==> src/rtl/sdr_ctrl_pkg.sv <==
// rtl/sdr_ctrl_pkg.sv - shared state encoding for the sweep controller
// Contents:
//   sweep_state_t : IDLE / RUN state encoding
//   effective_dwell : maps a requested dwell of 0 onto 1
package sdr_ctrl_pkg;

  typedef enum logic {
    ST_IDLE = 1'b0,
    ST_RUN  = 1'b1
  } sweep_state_t;

  // A dwell of zero would never complete a step, so it behaves as one tick.
  function automatic logic [31:0] effective_dwell(input logic [31:0] dwell);
    return (dwell == 32'd0) ? 32'd1 : dwell;
  endfunction

endpackage

==> src/rtl/tick_divider.sv <==
// rtl/tick_divider.sv - dwell counter counting accepted sample ticks
// Ports:
//   aclk, aresetn : clock, synchronous active-low reset
//   load          : clear the count to 0
//   tick          : count one accepted sample
//   last          : terminal count value (dwell - 1)
//   terminal      : this tick completes the dwell (count wraps to 0)
module tick_divider #(
  parameter int WIDTH = 32
) (
  input  logic             aclk,
  input  logic             aresetn,
  input  logic             load,
  input  logic             tick,
  input  logic [WIDTH-1:0] last,
  output logic             terminal
);

  logic [WIDTH-1:0] count;

  // Terminal is internal to the controller; it is consumed by registered logic.
  assign terminal = tick && (count == last);

  always_ff @(posedge aclk) begin
    if (!aresetn) begin
      count <= '0;
    end else if (load) begin
      count <= '0;
    end else if (tick) begin
      if (count == last) begin
        count <= '0;
      end else begin
        count <= count + WIDTH'(1);
      end
    end
  end

endmodule

==> src/rtl/axis_sweep_controller.sv <==
// rtl/axis_sweep_controller.sv - stepped phase-increment sweep sequencer
// Ports:
//   aclk, aresetn        : clock, synchronous active-low reset
//   cfg_start_inc        : phase increment of the first step
//   cfg_step_inc         : signed per-step increment (wraps modulo 2^PHASE_WIDTH)
//   cfg_steps            : steps after the first
//   cfg_dwell            : sample ticks per step (0 treated as 1)
//   cfg_repeat           : restart sweep on completion
//   start, abort         : single-cycle control strobes (abort wins)
//   sample_tick          : one generator sample accepted downstream
//   phase_inc            : registered increment to the phase generator
//   step_index           : registered current step
//   busy                 : high while running
//   done                 : one-cycle pulse at non-repeating completion
module axis_sweep_controller
  import sdr_ctrl_pkg::*;
#(
  parameter int PHASE_WIDTH = 30,
  parameter int CNTR_WIDTH  = 32
) (
  input  logic                   aclk,
  input  logic                   aresetn,
  input  logic [PHASE_WIDTH-1:0] cfg_start_inc,
  input  logic [PHASE_WIDTH-1:0] cfg_step_inc,
  input  logic [CNTR_WIDTH-1:0]  cfg_steps,
  input  logic [CNTR_WIDTH-1:0]  cfg_dwell,
  input  logic                   cfg_repeat,
  input  logic                   start,
  input  logic                   abort,
  input  logic                   sample_tick,
  output logic [PHASE_WIDTH-1:0] phase_inc,
  output logic [CNTR_WIDTH-1:0]  step_index,
  output logic                   busy,
  output logic                   done
);

  sweep_state_t           state;
  logic [PHASE_WIDTH-1:0] start_inc_q;
  logic [PHASE_WIDTH-1:0] step_inc_q;
  logic [CNTR_WIDTH-1:0]  steps_q;
  logic [CNTR_WIDTH-1:0]  dwell_q;
  logic                   repeat_q;
  logic                   dwell_done;
  logic                   div_load;
  logic                   div_tick;
  logic [CNTR_WIDTH-1:0]  dwell_in;

  // Counter is held cleared outside RUN so every sweep starts at count 0.
  assign div_load = abort || (state == ST_IDLE);
  assign div_tick = sample_tick && (state == ST_RUN);
  assign busy     = (state == ST_RUN);

  always_comb begin
    dwell_in = cfg_dwell;
    if (cfg_dwell == '0) begin
      dwell_in = CNTR_WIDTH'(1);
    end
  end

  tick_divider #(.WIDTH(CNTR_WIDTH)) u_dwell (
    .aclk     (aclk),
    .aresetn  (aresetn),
    .load     (div_load),
    .tick     (div_tick),
    .last     (dwell_q - CNTR_WIDTH'(1)),
    .terminal (dwell_done)
  );

  always_ff @(posedge aclk) begin
    if (!aresetn) begin
      state       <= ST_IDLE;
      phase_inc   <= '0;
      step_index  <= '0;
      done        <= 1'b0;
      start_inc_q <= '0;
      step_inc_q  <= '0;
      steps_q     <= '0;
      dwell_q     <= '0;
      repeat_q    <= 1'b0;
    end else begin
      done <= 1'b0;
      if (abort) begin
        state      <= ST_IDLE;
        phase_inc  <= '0;
        step_index <= '0;
      end else begin
        case (state)
          ST_IDLE: begin
            if (start) begin
              start_inc_q <= cfg_start_inc;
              step_inc_q  <= cfg_step_inc;
              steps_q     <= cfg_steps;
              dwell_q     <= dwell_in;
              repeat_q    <= cfg_repeat;
              phase_inc   <= cfg_start_inc;
              step_index  <= '0;
              state       <= ST_RUN;
            end
          end
          ST_RUN: begin
            if (dwell_done) begin
              if (step_index < steps_q) begin
                phase_inc  <= phase_inc + step_inc_q;
                step_index <= step_index + CNTR_WIDTH'(1);
              end else if (repeat_q) begin
                phase_inc  <= start_inc_q;
                step_index <= '0;
              end else begin
                state      <= ST_IDLE;
                phase_inc  <= '0;
                step_index <= '0;
                done       <= 1'b1;
              end
            end
          end
          default: begin
            state <= ST_IDLE;
          end
        endcase
      end
    end
  end

endmodule
==> config.mk <==
export PLATFORM = asap7
export DESIGN_NAME = axis_sweep_controller
export DESIGN_NICKNAME = d
export VERILOG_FILES = /design/src/rtl/sdr_ctrl_pkg.sv /design/src/rtl/tick_divider.sv /design/src/rtl/axis_sweep_controller.sv
export SDC_FILE = /design/constraint.sdc
export NUM_CORES = 1
export LEC_CHECK = 0
export ABC_AREA = 1
export BUFFER_PORTS_ARGS = -buffer_cell BUFx2_ASAP7_75t_R
export CAP_MARGIN = 25
export CORE_ASPECT_RATIO = 1.25
export CORE_MARGIN = 2
export CORE_UTILIZATION = 45
export CORNER = TC
export CTS_BUF_LIST = BUFx8_ASAP7_75t_R
export DETAILED_ROUTE_END_ITERATION = 6
export HOLD_SLACK_MARGIN = 3.0
export PLACE_DENSITY = 0.65
export SYNTH_ARGS = -nofsm -noshare
export SYNTH_HDL_FRONTEND = slang
export SYNTH_SLANG_ARGS = --single-unit
==> constraint.sdc <==
# times in ps, capacitances in fF
create_clock -name aclk -period 722 [get_ports aclk]
set_input_delay 36.1 -clock aclk [delete_from_list [all_inputs] [get_ports aclk]]
set_output_delay 36.1 -clock aclk [all_outputs]
set_load 0.5 [all_outputs]
Yosys cells after proc, flatten, opt, wreduce, memory -nomap -nowiden. Cells that the tools add are included.

Register bits after elaboration: 221. Bits in latches: 0. RAM bits: 0. Bits in read-only memories: 0. Input bits: 130. Output and inout bits: 64. Word-level logic and storage cells: 48. Memories: 0.

Add/sub/neg operators: 4. $mul: 0. Div/mod/pow operators: 0. Order comparisons: 1. Equality and inequality tests: 3. Shift operators: 0. Mux-type cells: 17. Bitwise gates (word level): 4. Reductions and logical operators: 9.

Operator list (count): 2-to-1 mux 32 bit (5); 2-to-1 mux 30 bit (4); adder 32 x 1 -> 32 bit (second input constant) (2); one-hot mux 32 bit (2 select lines) (1); one-hot mux 30 bit (2 select lines) (1); == test 32 bit (1); zero test 32 bit (1); less-than comparator 32 bit (1); subtractor 32 x 1 -> 32 bit (second input constant) (1); adder 30 bit (1); 2-to-1 mux 1 bit (5); OR reduction 5 bit (1); NOT 1 bit (4); OR reduction 2 bit (2); AND reduction 3 bit (1); logical AND 1 bit (2); != test 2 x 1 -> 1 bit (second input constant) (1); != test 2 bit (second input constant) (1); one-hot mux 1 bit (2 select lines) (1); AND reduction 2 bit (1); logical OR 1 bit (1).

Depth between registers and ports, before layout. Gate-level depths: netlist of the first run.

Depth after elaboration: 5. Depth in mapped cells: 18. Depth with buffers taken out: 15.

By module. Synthesis of the first run repeated with hierarchy kept, for this count alone.

Cells, all modules: 1942. Area, all modules: 237.800 um^2.

Modules (own cells, without submodules): axis_sweep_controller (times used 1, cells an instance 1579, area each 192.718 um^2, sequential area each 55.112 um^2); tick_divider (times used 1, cells an instance 363, area each 45.081 um^2, sequential area each 9.331 um^2).

Worst setup path before layout of the first run. Ideal clock, no wire load.

Path type: reg2reg. Start point: reg dwell_q[0]. End point: reg phase_inc[24]. Setup time: 20.4 ps. Arrival: 438.3 ps. Data required time: 701.6 ps. Setup slack: 263.4 ps. Stages on the path, launching flop included: 17. Path buffers: 1. Clock period less this slack: 458.6 ps. Path through: DFFHQNx1 > NAND2x2 > NOR2x2 > NAND2x2 > NOR2x2 > NAND2x1 > NAND2x2 > NAND2x2 > NOR2x1 > OAI21x1 > NOR2x1 > NAND2x1 > NOR3x1 > AOI21x1 > BUFx6f > NOR2x1 > NOR2x2.

Word-level cells in the longest chain between the ends: 5.

RTL lines: start: declaration (RTL line axis_sweep_controller.sv:41) `logic [CNTR_WIDTH-1:0] dwell_q;`; start signal: assignment (RTL line axis_sweep_controller.sv:93) `dwell_q <= dwell_in;`; subtractor 32 x 1 -> 32 bit (RTL line axis_sweep_controller.sv:65) `.last (dwell_q - CNTR_WIDTH'(1)),`; == test 32 bit (RTL line tick_divider.sv:22) `assign terminal = tick && (count == last);`; logical AND 1 bit (RTL line tick_divider.sv:22); != test 2 x 1 -> 1 bit (no source line); AND reduction 2 bit (no source line); end signal: assignment (RTL line axis_sweep_controller.sv:95) `phase_inc <= cfg_start_inc;`; end signal: assignment (RTL line axis_sweep_controller.sv:103) `phase_inc <= phase_inc + step_inc_q;`; end signal: assignment (RTL line axis_sweep_controller.sv:106) `phase_inc <= start_inc_q;`; end: declaration (RTL line axis_sweep_controller.sv:31) `output logic [PHASE_WIDTH-1:0] phase_inc,`.

No other way between the ends. A chain may end at the register's enable or synchronous reset.

Final worst setup path of the first run.
Start point: reg dwell_q[0]. End point: reg phase_inc[12].

The elaborated chain is that of the path after synthesis.

==> results of run 1 <==
[power breakdown]
| group | switching (µW) | internal, µW |
|---|---|---|
| Combinational | 160 | 138 |
| Clock | 138 | 159 |
| Sequential | 20.1 | 386 |
[synthesized netlist by cell type, types with 10 or more instances]
cell type	count
AND2x2	84
AND3x1	55
AND4x1	16
AO21x1	58
AOI21x1	183
BUFx2	70
BUFx6f	16
DFFHQNx1	221
INVx1	258
INVx2	10
MAJx2	10
NAND2x1	223
NAND3x1	47
NOR2x1	262
NOR2x2	16
NOR3x1	31
OA21x2	208
OAI21x1	108
OR3x1	26
OR4x1	10
XNOR2x2	26
XOR2x2	124
[final timing paths]
path                     endpoint  slack (ps)  depth (start not counted)
setup / recovery    phase_inc[12]         148                         16
hold / removal         steps_q[7]           8                          4
setup reg to reg    phase_inc[12]         148                         16
hold reg to reg   start_inc_q[23]          69                          2
[layer usage]
metal | up-vias | part of all wire, % | GRT usage [%] | wire (µm)
M1 | 7722 | - | - | -
M2 | 10360 | 37 | 20.4 | 2290
M3 | 831 | 52 | 21.4 | 3250
M4 | 184 | 7.5 | 2.40 | 470
M5 | 0 | 3.5 | 2.27 | 217
M6 | 0 | 0 | 0 | 0
M7 | - | 0 | 0 | 0
[state kept, by name, summed over array words and instances (netlist names)]
| name | count |
|---|---|
| dwell_q | 32 |
| step_index | 32 |
| steps_q | 32 |
| u_dwell.count | 32 |
| phase_inc | 30 |
| start_inc_q | 30 |
| step_inc_q | 30 |
| busy | 1 |
| done | 1 |
| repeat_q | 1 |
[cell type report]
cell class                      instances  area (µm²)  share of cell area (%)
Clock buffer                           33        5.77                    1.97
Clock inverter                         18       0.860                   0.294
Inverter                              268        12.0                    4.09
Multi-Input combinational cell       1525         165                    56.5
Sequential cell                       221        64.5                    22.0
Tap cell                              192        5.60                    1.91
Timing Repair Buffer                  516        38.6                    13.2
[cells by family after synthesis]
kind of cell | Yosys count | share of synthesized area, %
simple gates | 785 | 30.4
xor+xnor | 150 | 9.63
fa+ha+maj | 11 | 0.607
buf+inv | 363 | 8.05
compound gates | 579 | 25.5
flops | 221 | 25.8
[worst register-to-register path: stages (launching register included)]
cell	delay (ps)
DFFHQNx1	75
NAND2x2	40
NOR2x2	36
NAND2x2	31
NOR2x2	34
NAND2x1	23
NOR2x1	20
NOR2x1	16
NAND2x1	22
INVx2	19
NOR3x1	20
NAND2x1	16
NOR3x1	47
AOI21x1	29
BUFx6f	62
NOR2x1	56
NOR2x2	15
[per-stage QoR]
step | hold slack, ps | setup WS (ps) | cells | area, µm²
after floorplan | 46.9 | 263 | 2109 | 250
after global placement | 63.4 | 164 | 2415 | 263
after detailed placement | 63.6 | 155 | 2417 | 264
after CTS | 3.02 | 156 | 2771 | 292
after global routing | 3.04 | 129 | 2773 | 293
final | 8.11 | 148 | 2773 | 293
[timing repair]
action	4_1_cts	5_1_grt
resized for setup	0	0
hold buffers	303	2
endpoints found under the hold margin	153	2
==> key figures, run 1 <==
Clock tree
  – Root Driver: BUFx8
  – TritonCTS clock tree: built
  – Postcts setup bufs: 0
  – CTS buffer count: 28
  – Latest clock arrival within the worst-skew pair: around 87 ps
  – CTS sink count: roughly 220
  – Max Root-Sink Buffers: 3
  – H-tree depth: 1
  – Worst-path clk slew: ~16 ps

Synth
  – Register bit total from synthesis: around 220
  – Dominant cell type by area after synthesis: DFFHQNx1
  – Top-area cell type share of the netlist area: about a quarter
  – Synth top area cells: DFFHQNx1, NOR2x1, AOI21x1, OA21x2, XOR2x2
  – Mapped Area: 250 µm²
  – Ys Warns: 1
  – Post-synth ARST share: 0%
  – Seq/Total Area, Yosys: between 20% and 30%
  – Syn nets: approximately 2,200
  – Main synth FF type: DFFHQNx1
  – Mapped Cells: about 2,100
  – Avg Inst Size Synth: roughly 0.12 µm²
  – Synth unique cells: 36

Floorplanning
  – I/O Pins: slightly below 200
  – Std-Cell Rows: 96
  – Die H: approximately 30 µm
  – Starting density of the core: between 40 and 50%
  – Die W: about 25 µm
  – Core area: between 500 and 600 µm²
  – Die area: roughly 760 µm²

Timing
  – Final Setup Violations: 0
  – Fin. Hold Viols: 0
  – RSZ-0062 raised after global routing: no
  – Slew headroom: 13.8%
  – Setup Skew: 7.00 ps
  – Minimum clock period: ~570 ps
  – Setup TNS: 0 ps
  – Max Freq: between 1.5 and 2 GHz
  – Tcrit/Tclk final: 79.5%
  – Slew @ Worst Pin: 276 ps
  – Fin. max-slew vios: 0

Worst setup path
  – Critical Path Source: dwell_q[0]
  – Cells along the critical path: NAND2x2 -> NOR2x2 -> NAND2x2 -> NOR2x2 -> NAND2x1 -> NOR2x1 -> NOR2x1 -> NAND2x1 -> INVx2 -> NOR3x1 -> NAND2x1 -> NOR3x1 -> AOI21x1 -> BUFx6f -> NOR2x1 -> NOR2x2
  – CP Capture Type: flop
  – CP max FO: 60
  – Critical path type: reg2reg
  – WP buf/inv: 2
  – Max incr delay on CP: ~75 ps
  – Reg-to-reg startpoint: dwell_q[0]
  – Slowest CP cell: DFFHQNx1
  – Worst EP required: slightly below 800 ps
  – Top delay family on crit path: simple AND/OR/NAND/NOR gates
  – Crit path arrival time: ~650 ps
  – Worst Setup Start Kind: flop

Routing
  – DR iter-0 viols: 241
  – ANT nets after route: 0
  – Detailed-route via count: 19,097
  – Residual DRC: 0
  – Vias per cell: about 6.9
  – Detailed Route WL: between 6 and 7 mm
  – Drt first pass iters: 4
  – Avg WL per Cell: 2.25 µm

Global routing
  – Pin count of the biggest net entering global routing: 74
  – Vias in the first global route: around 18,000
  – Grt total ovfl: 0
  – Total GRT Usage: 9.65%
  – First-pass GRT wire length: about 9.6 mm

Place
  – RD Place Congestion: 0.635
  – Dpl hpwl: 4.75 mm
  – PortBufs: roughly 190

Final layout
  – Most common cell after layout, fill and taps aside: BUFx2
  – Antenna Cells: 0
  – Share of cells above drive strength 1: between 40% and 50%
  – P&R area growth vs syn: 17.1%
  – Utilization after layout: between 50% and 60%
  – Most frequent cells in the layout: BUFx2, INVx1, NOR2x1
  – FILL cells: approximately 3,000
  – Nets@finish: around 2,700

Min path
  – Worst hold start: cfg_steps[7]
  – HP Class: in2reg

Power
  – VDD IR max: 1.60 mV
  – Design Power: between 1000 and 1500 µW
  – Leak Pwr: 0.259 µW
  – Pwr dens: 3420 nW/µm²

Run status
  – Status: finished, final reports clean

Flow run
  – Max Cap Viol: 0
(Power assumes the default switching activity.)
==> run 2, diff against run 1 <==
- PLACE_DENSITY: 0.65 -> 0.68
- clock period: 722 -> 485 ps (I/O delays scaled with it)
==> key figures, run 2 (same netlist as run 1, synthesis figures left out) <==
Timing
  – Slew headroom: 28.5% (+15 points)
  – Max Freq: 2.12 GHz (+22%)
  – Fin. Hold Viols: 0 (unchanged)
  – Final setup margin: 13.0 ps (-135 ps)
  – Final Setup Violations: 0 (unchanged)
  – Tcrit/Tclk final: 97.3% (+18 points)
  – Fin. max-slew vios: 0 (unchanged)
  – Minimum clock period: 472 ps (-102 ps)
  – Setup Skew: 7.08 ps (+0.0845 ps)
  – Slew @ Worst Pin: 229 ps (-46.9 ps)

Clock tree
  – Max Root-Sink Buffers: 3 (unchanged)
  – H-tree depth: 1 (unchanged)
  – TritonCTS clock tree: built
  – Latest clock arrival within the worst-skew pair: 87 ps (about the same)
  – CTS sink count: 221 (unchanged)
  – CTS buffer count: 28 (unchanged)
  – Root Driver: BUFx8
  – Worst-path clk slew: 17 ps (about the same)

Place
  – Pre-CTS setup slack: -2.40 ps (-157 ps)
  – PortBufs: 193 (unchanged)
  – Dpl hpwl: 4.80 mm (+0.99%)
  – Placed insts: 2,459 (+1.7%)
  – RD Place Congestion: 0.618 (-2.7%)

Power
  – Leak Pwr: 0.276 µW (+6.5%)
  – Combinational Power Share: 31.2% (+1.4 points)
  – Pint: 1050 µW (+54%)
  – Sw power: 476 µW (+50%)
  – Design Power: 1530 µW (+52%)
  – Flop pwr share: 39.4% (-1.2 points)
  – VDD IR max: 2.96 mV (+84%)
  – Sw Share: 31.2% (-0.52 points)
  – Clock power share: 29.4% (-0.2 points)
  – Pwr dens: 5030 nW/µm² (+47%)

Routing
  – ANT nets after route: 0 (unchanged)
  – Detailed-route via count: 19,620 (+2.7%)
  – Vias per cell: 6.79 (-1.4%)
  – Drt first pass iters: 4 (unchanged)
  – DR iter-0 viols: 193 (-20%)
  – Residual DRC: 0 (unchanged)
  – Avg WL per Cell: 2.18 µm (-3.2%)
  – Detailed Route WL: 6.29 mm (+0.83%)

Floorplanning
  – Die H: 30.3 µm (unchanged)
  – Core area: 544 µm² (unchanged)
  – I/O Pins: 194 (unchanged)
  – Starting density of the core: 45.9% (unchanged)
  – Die W: 25.1 µm (unchanged)
  – Die area: 761 µm² (unchanged)
  – Std-Cell Rows: 96 (unchanged)

Global routing
  – Grt total ovfl: 0 (unchanged)
  – Pin count of the biggest net entering global routing: 66 (-11%)
  – Vias in the first global route: 19,035 (+4.1%)
  – First-pass GRT wire length: 9.74 mm (+1.7%)
  – Total GRT Usage: 9.78% (+0.13 points)

Final layout
  – Utilization after layout: 55.7% (+1.9 points)
  – Share of cells above drive strength 1: 43.5% (+2.9 points)
  – Multi-input gate area: 166 µm² (+0.23%)
  – Most common cell after layout, fill and taps aside: BUFx2
  – Seq. cell area: 64.5 µm² (unchanged)
  – Fin cells: 2,889 (+4.2%)
  – P&R area growth vs syn: 21.3%
  – Nets@finish: 2,811 (+4.5%)
  – FILL cells: 2,852 (-4.2%)
  – Antenna Cells: 0 (unchanged)
  – Most frequent cells in the layout: BUFx2, INVx1, NOR2x1

Worst setup path
  – Critical path type: reg2reg
  – Worst R2R Setup Slack: 13 ps (-135 ps)
  – CP max FO: 13 (-78%)
  – Crit path arrival time: 544 ps (-102 ps)
  – Worst EP required: 557 ps (-238 ps)
  – CP Capture Type: flop
  – Worst Setup Start Kind: flop

Run status
  – Status: finished, final reports clean

Min path
  – HP Class: in2reg

Flow run
  – Max Cap Viol: 0 (unchanged)
run 2: cell types whose count changed in the layout (fill, tap and decap cells not counted):
cell / before / now
BUFx2: 498 / 571
BUFx3: 12 / 47
BUFx6f: 3 / 15
INVx1: 269 / 264
BUFx8: 33 / 35
NAND3x1: 47 / 45
NAND3x2: 0 / 2
INVx2: 14 / 13
NAND2x1: 223 / 222
NAND2x2: 4 / 5
NOR2x1: 262 / 261
NOR2x2: 16 / 17
run 2: power by group through the flow:
stage | combinational (µW) | sequential, µW | clock [µW]
floorplan | 343 | 615 | 0
global placement | 411 | 617 | 0
detailed placement | 415 | 617 | 0
CTS | 471 | 601 | 453
global route | 496 | 602 | 474
finish | 475 | 601 | 449
run 2: cell type report:
class                      count  area share, %
clock buffer                  35           2.02
multi-input combinational   1525           54.7
inverter                     268           3.95
clock inverter                12          0.188
timing repair buffer         636           16.1
tap                          192           1.85
sequential                   221           21.3
run 2: final timing paths:
| kind | start | end | depth (start not counted) |
|---|---|---|---|
| min reg2reg | u_dwell.count[31] | u_dwell.count[31] | 2 |
| max | dwell_q[4] | step_index[25] | 17 |
| min | start | busy | 5 |
| max reg2reg | dwell_q[4] | step_index[25] | 17 |
run 2: through the flow:
| stage | cell area, µm² | hold WS [ps] | setup TNS, ps |
|---|---|---|---|
| after floorplan | 250 | 35.1 | 0 |
| after global placement | 267 | 51.6 | 0 |
| after detailed placement | 268 | 51.7 | -3.36 |
| after CTS | 302 | 3.01 | 0 |
| after global routing | 303 | 3.20 | -0.373 |
| final | 303 | 5.70 | 0 |
run 2: routing by layer:
metal	track usage, %	routed length [µm]	vias to the layer above
M7	0	0	-
M6	0	0	0
M5	2.69	265	0
M4	2.27	494	187
M3	22.4	3370	876
M2	19.5	2160	10601
M1	-	-	7956
run 2: critical path, cell delays in order, from the launching register on:
cell and delay (ps):
DFFHQNx1 55, NAND2x1 34, NOR2x1 24, NAND2x2 27, NOR2x2 26, BUFx3 25, XOR2x2 33, NAND2x1 19
NAND3x1 20, NOR2x1 22, NAND2x1 17, NOR2x1 15, NAND3x1 23, OAI21x1 20, BUFx6f 28, BUFx6f 27
NAND2x1 18, AOI21x1 12
run 2: repair_timing:
action	4_1_cts	5_1_grt
pin swaps	0	2
hold endpoints to repair	157	1
hold buffers	377	1
cloned	0	0
endpoints found under the setup margin	3	46
gates resized for setup	1	4
setup buffers	0	5
==> run 3, diff against run 2 <==
--- a/config.mk
+++ b/config.mk
@@ -16,5 +16,5 @@
 export DETAILED_ROUTE_END_ITERATION = 6
 export HOLD_SLACK_MARGIN = 3.0
-export PLACE_DENSITY = 0.68
+export PLACE_DENSITY_LB_ADDON = 0.1
 export SYNTH_ARGS = -nofsm -noshare
 export SYNTH_HDL_FRONTEND = slang
==> constraint.sdc (replaced) <==
# times in ps, capacitances in fF
create_clock -name aclk -period 485 [get_ports aclk]
set_input_delay 48.5 -clock aclk [delete_from_list [all_inputs] [get_ports aclk]]
set_output_delay 48.5 -clock aclk [all_outputs]
set_load 0.5 [all_outputs]
==> key figures, run 3 (same netlist as run 1, synthesis figures left out) <==
Floorplanning
  – Std-Cell Rows: 96 (unchanged)
  – Starting density of the core: 45.9% (unchanged)
  – Die W: 25.1 µm (unchanged)
  – I/O Pins: 194 (unchanged)
  – Die H: 30.3 µm (unchanged)
  – Core area: 544 µm² (unchanged)
  – Die area: 761 µm² (unchanged)

Final layout
  – Multi-input gate area: 166 µm² (about the same)
  – Fin cells: 2,748 (-4.9%)
  – Share of cells above drive strength 1: 40.3% (-3.2 points)
  – Most frequent cells in the layout: BUFx2, INVx1, NOR2x1
  – P&R area growth vs syn: 17.1%
  – Utilization after layout: 53.7% (-2.0 points)
  – Antenna Cells: 0 (unchanged)
  – FILL cells: 3,077 (+7.9%)
  – Nets@finish: 2,668 (-5.1%)
  – Most common cell after layout, fill and taps aside: BUFx2
  – Seq. cell area: 64.5 µm² (unchanged)

Timing
  – RSZ-0062 raised after global routing: yes
  – Max Freq: 2.12 GHz (+0.17%)
  – Tcrit/Tclk final: 97.2% (-0.16 points)
  – Final Setup Violations: 0 (unchanged)
  – Slew @ Worst Pin: 229 ps (+0.00153 ps)
  – Fin. max-slew vios: 0 (unchanged)
  – Minimum clock period: 471 ps (-0.794 ps)
  – Final setup margin: 13.8 ps (+0.794 ps)
  – Hold Slack: 7.25 ps (+1.55 ps)
  – Slew headroom: 28.5% (about the same)
  – Fin. Hold Viols: 0 (unchanged)
  – Setup TNS: 0 ps (unchanged)
  – Setup Skew: 6.41 ps (-0.671 ps)

Clock tree
  – CTS buffer count: 29 (+3.6%)
  – Worst-path clk slew: 17 ps (about the same)
  – Max Root-Sink Buffers: 3 (unchanged)
  – Latest clock arrival within the worst-skew pair: 86 ps (about the same)
  – Root Driver: BUFx8
  – H-tree depth: 1 (unchanged)
  – TritonCTS clock tree: built
  – CTS sink count: 221 (unchanged)

Worst setup path
  – CP Capture Type: flop
  – Worst EP required: 548 ps (-9 ps)
  – Reg-to-reg startpoint: dwell_q[14]
  – CP max FO: 17 (+4)
  – Critical Path Source: dwell_q[14]
  – Worst R2R Setup Slack: 14 ps (about the same)
  – R2r endpoint: step_index[15]
  – Crit path arrival time: 535 ps (-10 ps)
  – Worst Setup Start Kind: flop
  – Critical path type: reg2reg
  – Worst setup endpoint: step_index[15]
  – Reg2Reg Depth: 17 (unchanged)

Place
  – Placed insts: 2,460 (+0.041%)
  – Dpl hpwl: 4.94 mm (+3.0%)
  – RD Place Congestion: 0.618 (about the same)
  – PortBufs: 193 (unchanged)
  – Pre-CTS setup slack: 10.4 ps (+12.8 ps)

Routing
  – Detailed Route WL: 6.31 mm (+0.40%)
  – ANT nets after route: 0 (unchanged)
  – Drt first pass iters: 4 (unchanged)
  – Residual DRC: 0 (unchanged)
  – Vias per cell: 6.88 (+1.2%)
  – Detailed-route via count: 18,893 (-3.7%)
  – DR iter-0 viols: 228 (+18%)
  – Avg WL per Cell: 2.30 µm (+5.5%)

Global routing
  – Vias in the first global route: 18,064 (-5.1%)
  – Pin count of the biggest net entering global routing: 66 (unchanged)
  – First-pass GRT wire length: 9.67 mm (-0.70%)
  – Total GRT Usage: 9.80% (+0.017 points)
  – Grt total ovfl: 0 (unchanged)

Power
  – Leak Pwr: 0.262 µW (-5.1%)
  – VDD IR max: 2.73 mV (-7.6%)
  – Pwr dens: 5180 nW/µm² (+3.0%)

Flow run
  – Max Cap Viol: 0 (unchanged)

Min path
  – HP Class: in2reg

Run status
  – Status: finished, final reports clean
run 3: cell count changes in the layout (fill, tap and decap cells not counted), sizes merged:
cell | before | now
BUF | 671 | 528
INV | 280 | 282
run 3: per-layer routing:
metal | vias to the layer above | track usage, % | routed length (µm) | part of all wire [%]
M7 | - | 0 | 0 | 0
M3 | 673 | 22.2 | 3360 | 53
M4 | 167 | 2.43 | 452 | 7.2
M5 | 0 | 2.01 | 185 | 2.9
M2 | 10380 | 20.4 | 2320 | 37
M6 | 0 | 0 | 0 | 0
M1 | 7673 | - | - | -
run 3: where the power goes:
group	leakage [µW]	switching (µW)	internal, µW
logic	0.203	243	208
registers	0.0493	25.8	575
clock network	0.00913	208	256
total	0.262	477	1040
run 3: per-stage QoR:
step           total power, µW  instance area [µm²]
2_1_floorplan              957                  250
3_3_place_gp              1030                  268
3_5_place_dp              1030                  268
4_1_cts                   1520                  291
5_1_grt                   1560                  293
6_report                  1520                  293
run 3: worst max-delay path, stage by stage, from the launching register on:
cell	delay [ps]
DFFHQNx1	68
NAND2x1	27
NOR2x1	19
NAND2x1	26
BUFx3	29
NOR3x1	28
NAND3x1	38
BUFx3	26
NAND3x1	10
AOI21x1	16
NAND2x1	11
NOR2x1	13
NAND3x1	15
OAI21x1	22
BUFx6f	30
BUFx6f	32
NAND2x1	15
AOI21x1	14
run 3: timing repair:
action | in CTS | in global routing
gates resized for setup | 0 | 6
setup endpoints to repair | 0 | 40
hold buffers | 229 | 3
setup buffers | 0 | 6
hold endpoints to repair | 135 | 3
run 3: worst min-delay path by stage:
stage | from | end | slack (ps) | depth (start not counted)
after floorplan | cfg_dwell[10] | dwell_q[10] | 59 | 1
after global placement | start_inc_q[27] | start_inc_q[27] | 68 | 2
after detailed placement | start_inc_q[27] | start_inc_q[27] | 69 | 2
after CTS | cfg_dwell[30] | dwell_q[30] | 3 | 3
after global routing | cfg_start_inc[26] | start_inc_q[26] | 3 | 3
final | cfg_dwell[13] | dwell_q[13] | 7 | 3
run 3: cell type report:
class | count | area share (%)
well taps | 192 | 1.91
clock buffers | 36 | 2.15
flip-flops and latches | 221 | 22.0
multi-input cells | 1525 | 56.6
repair buffers | 492 | 13.0
inverters | 268 | 4.09
clock inverters | 14 | 0.244
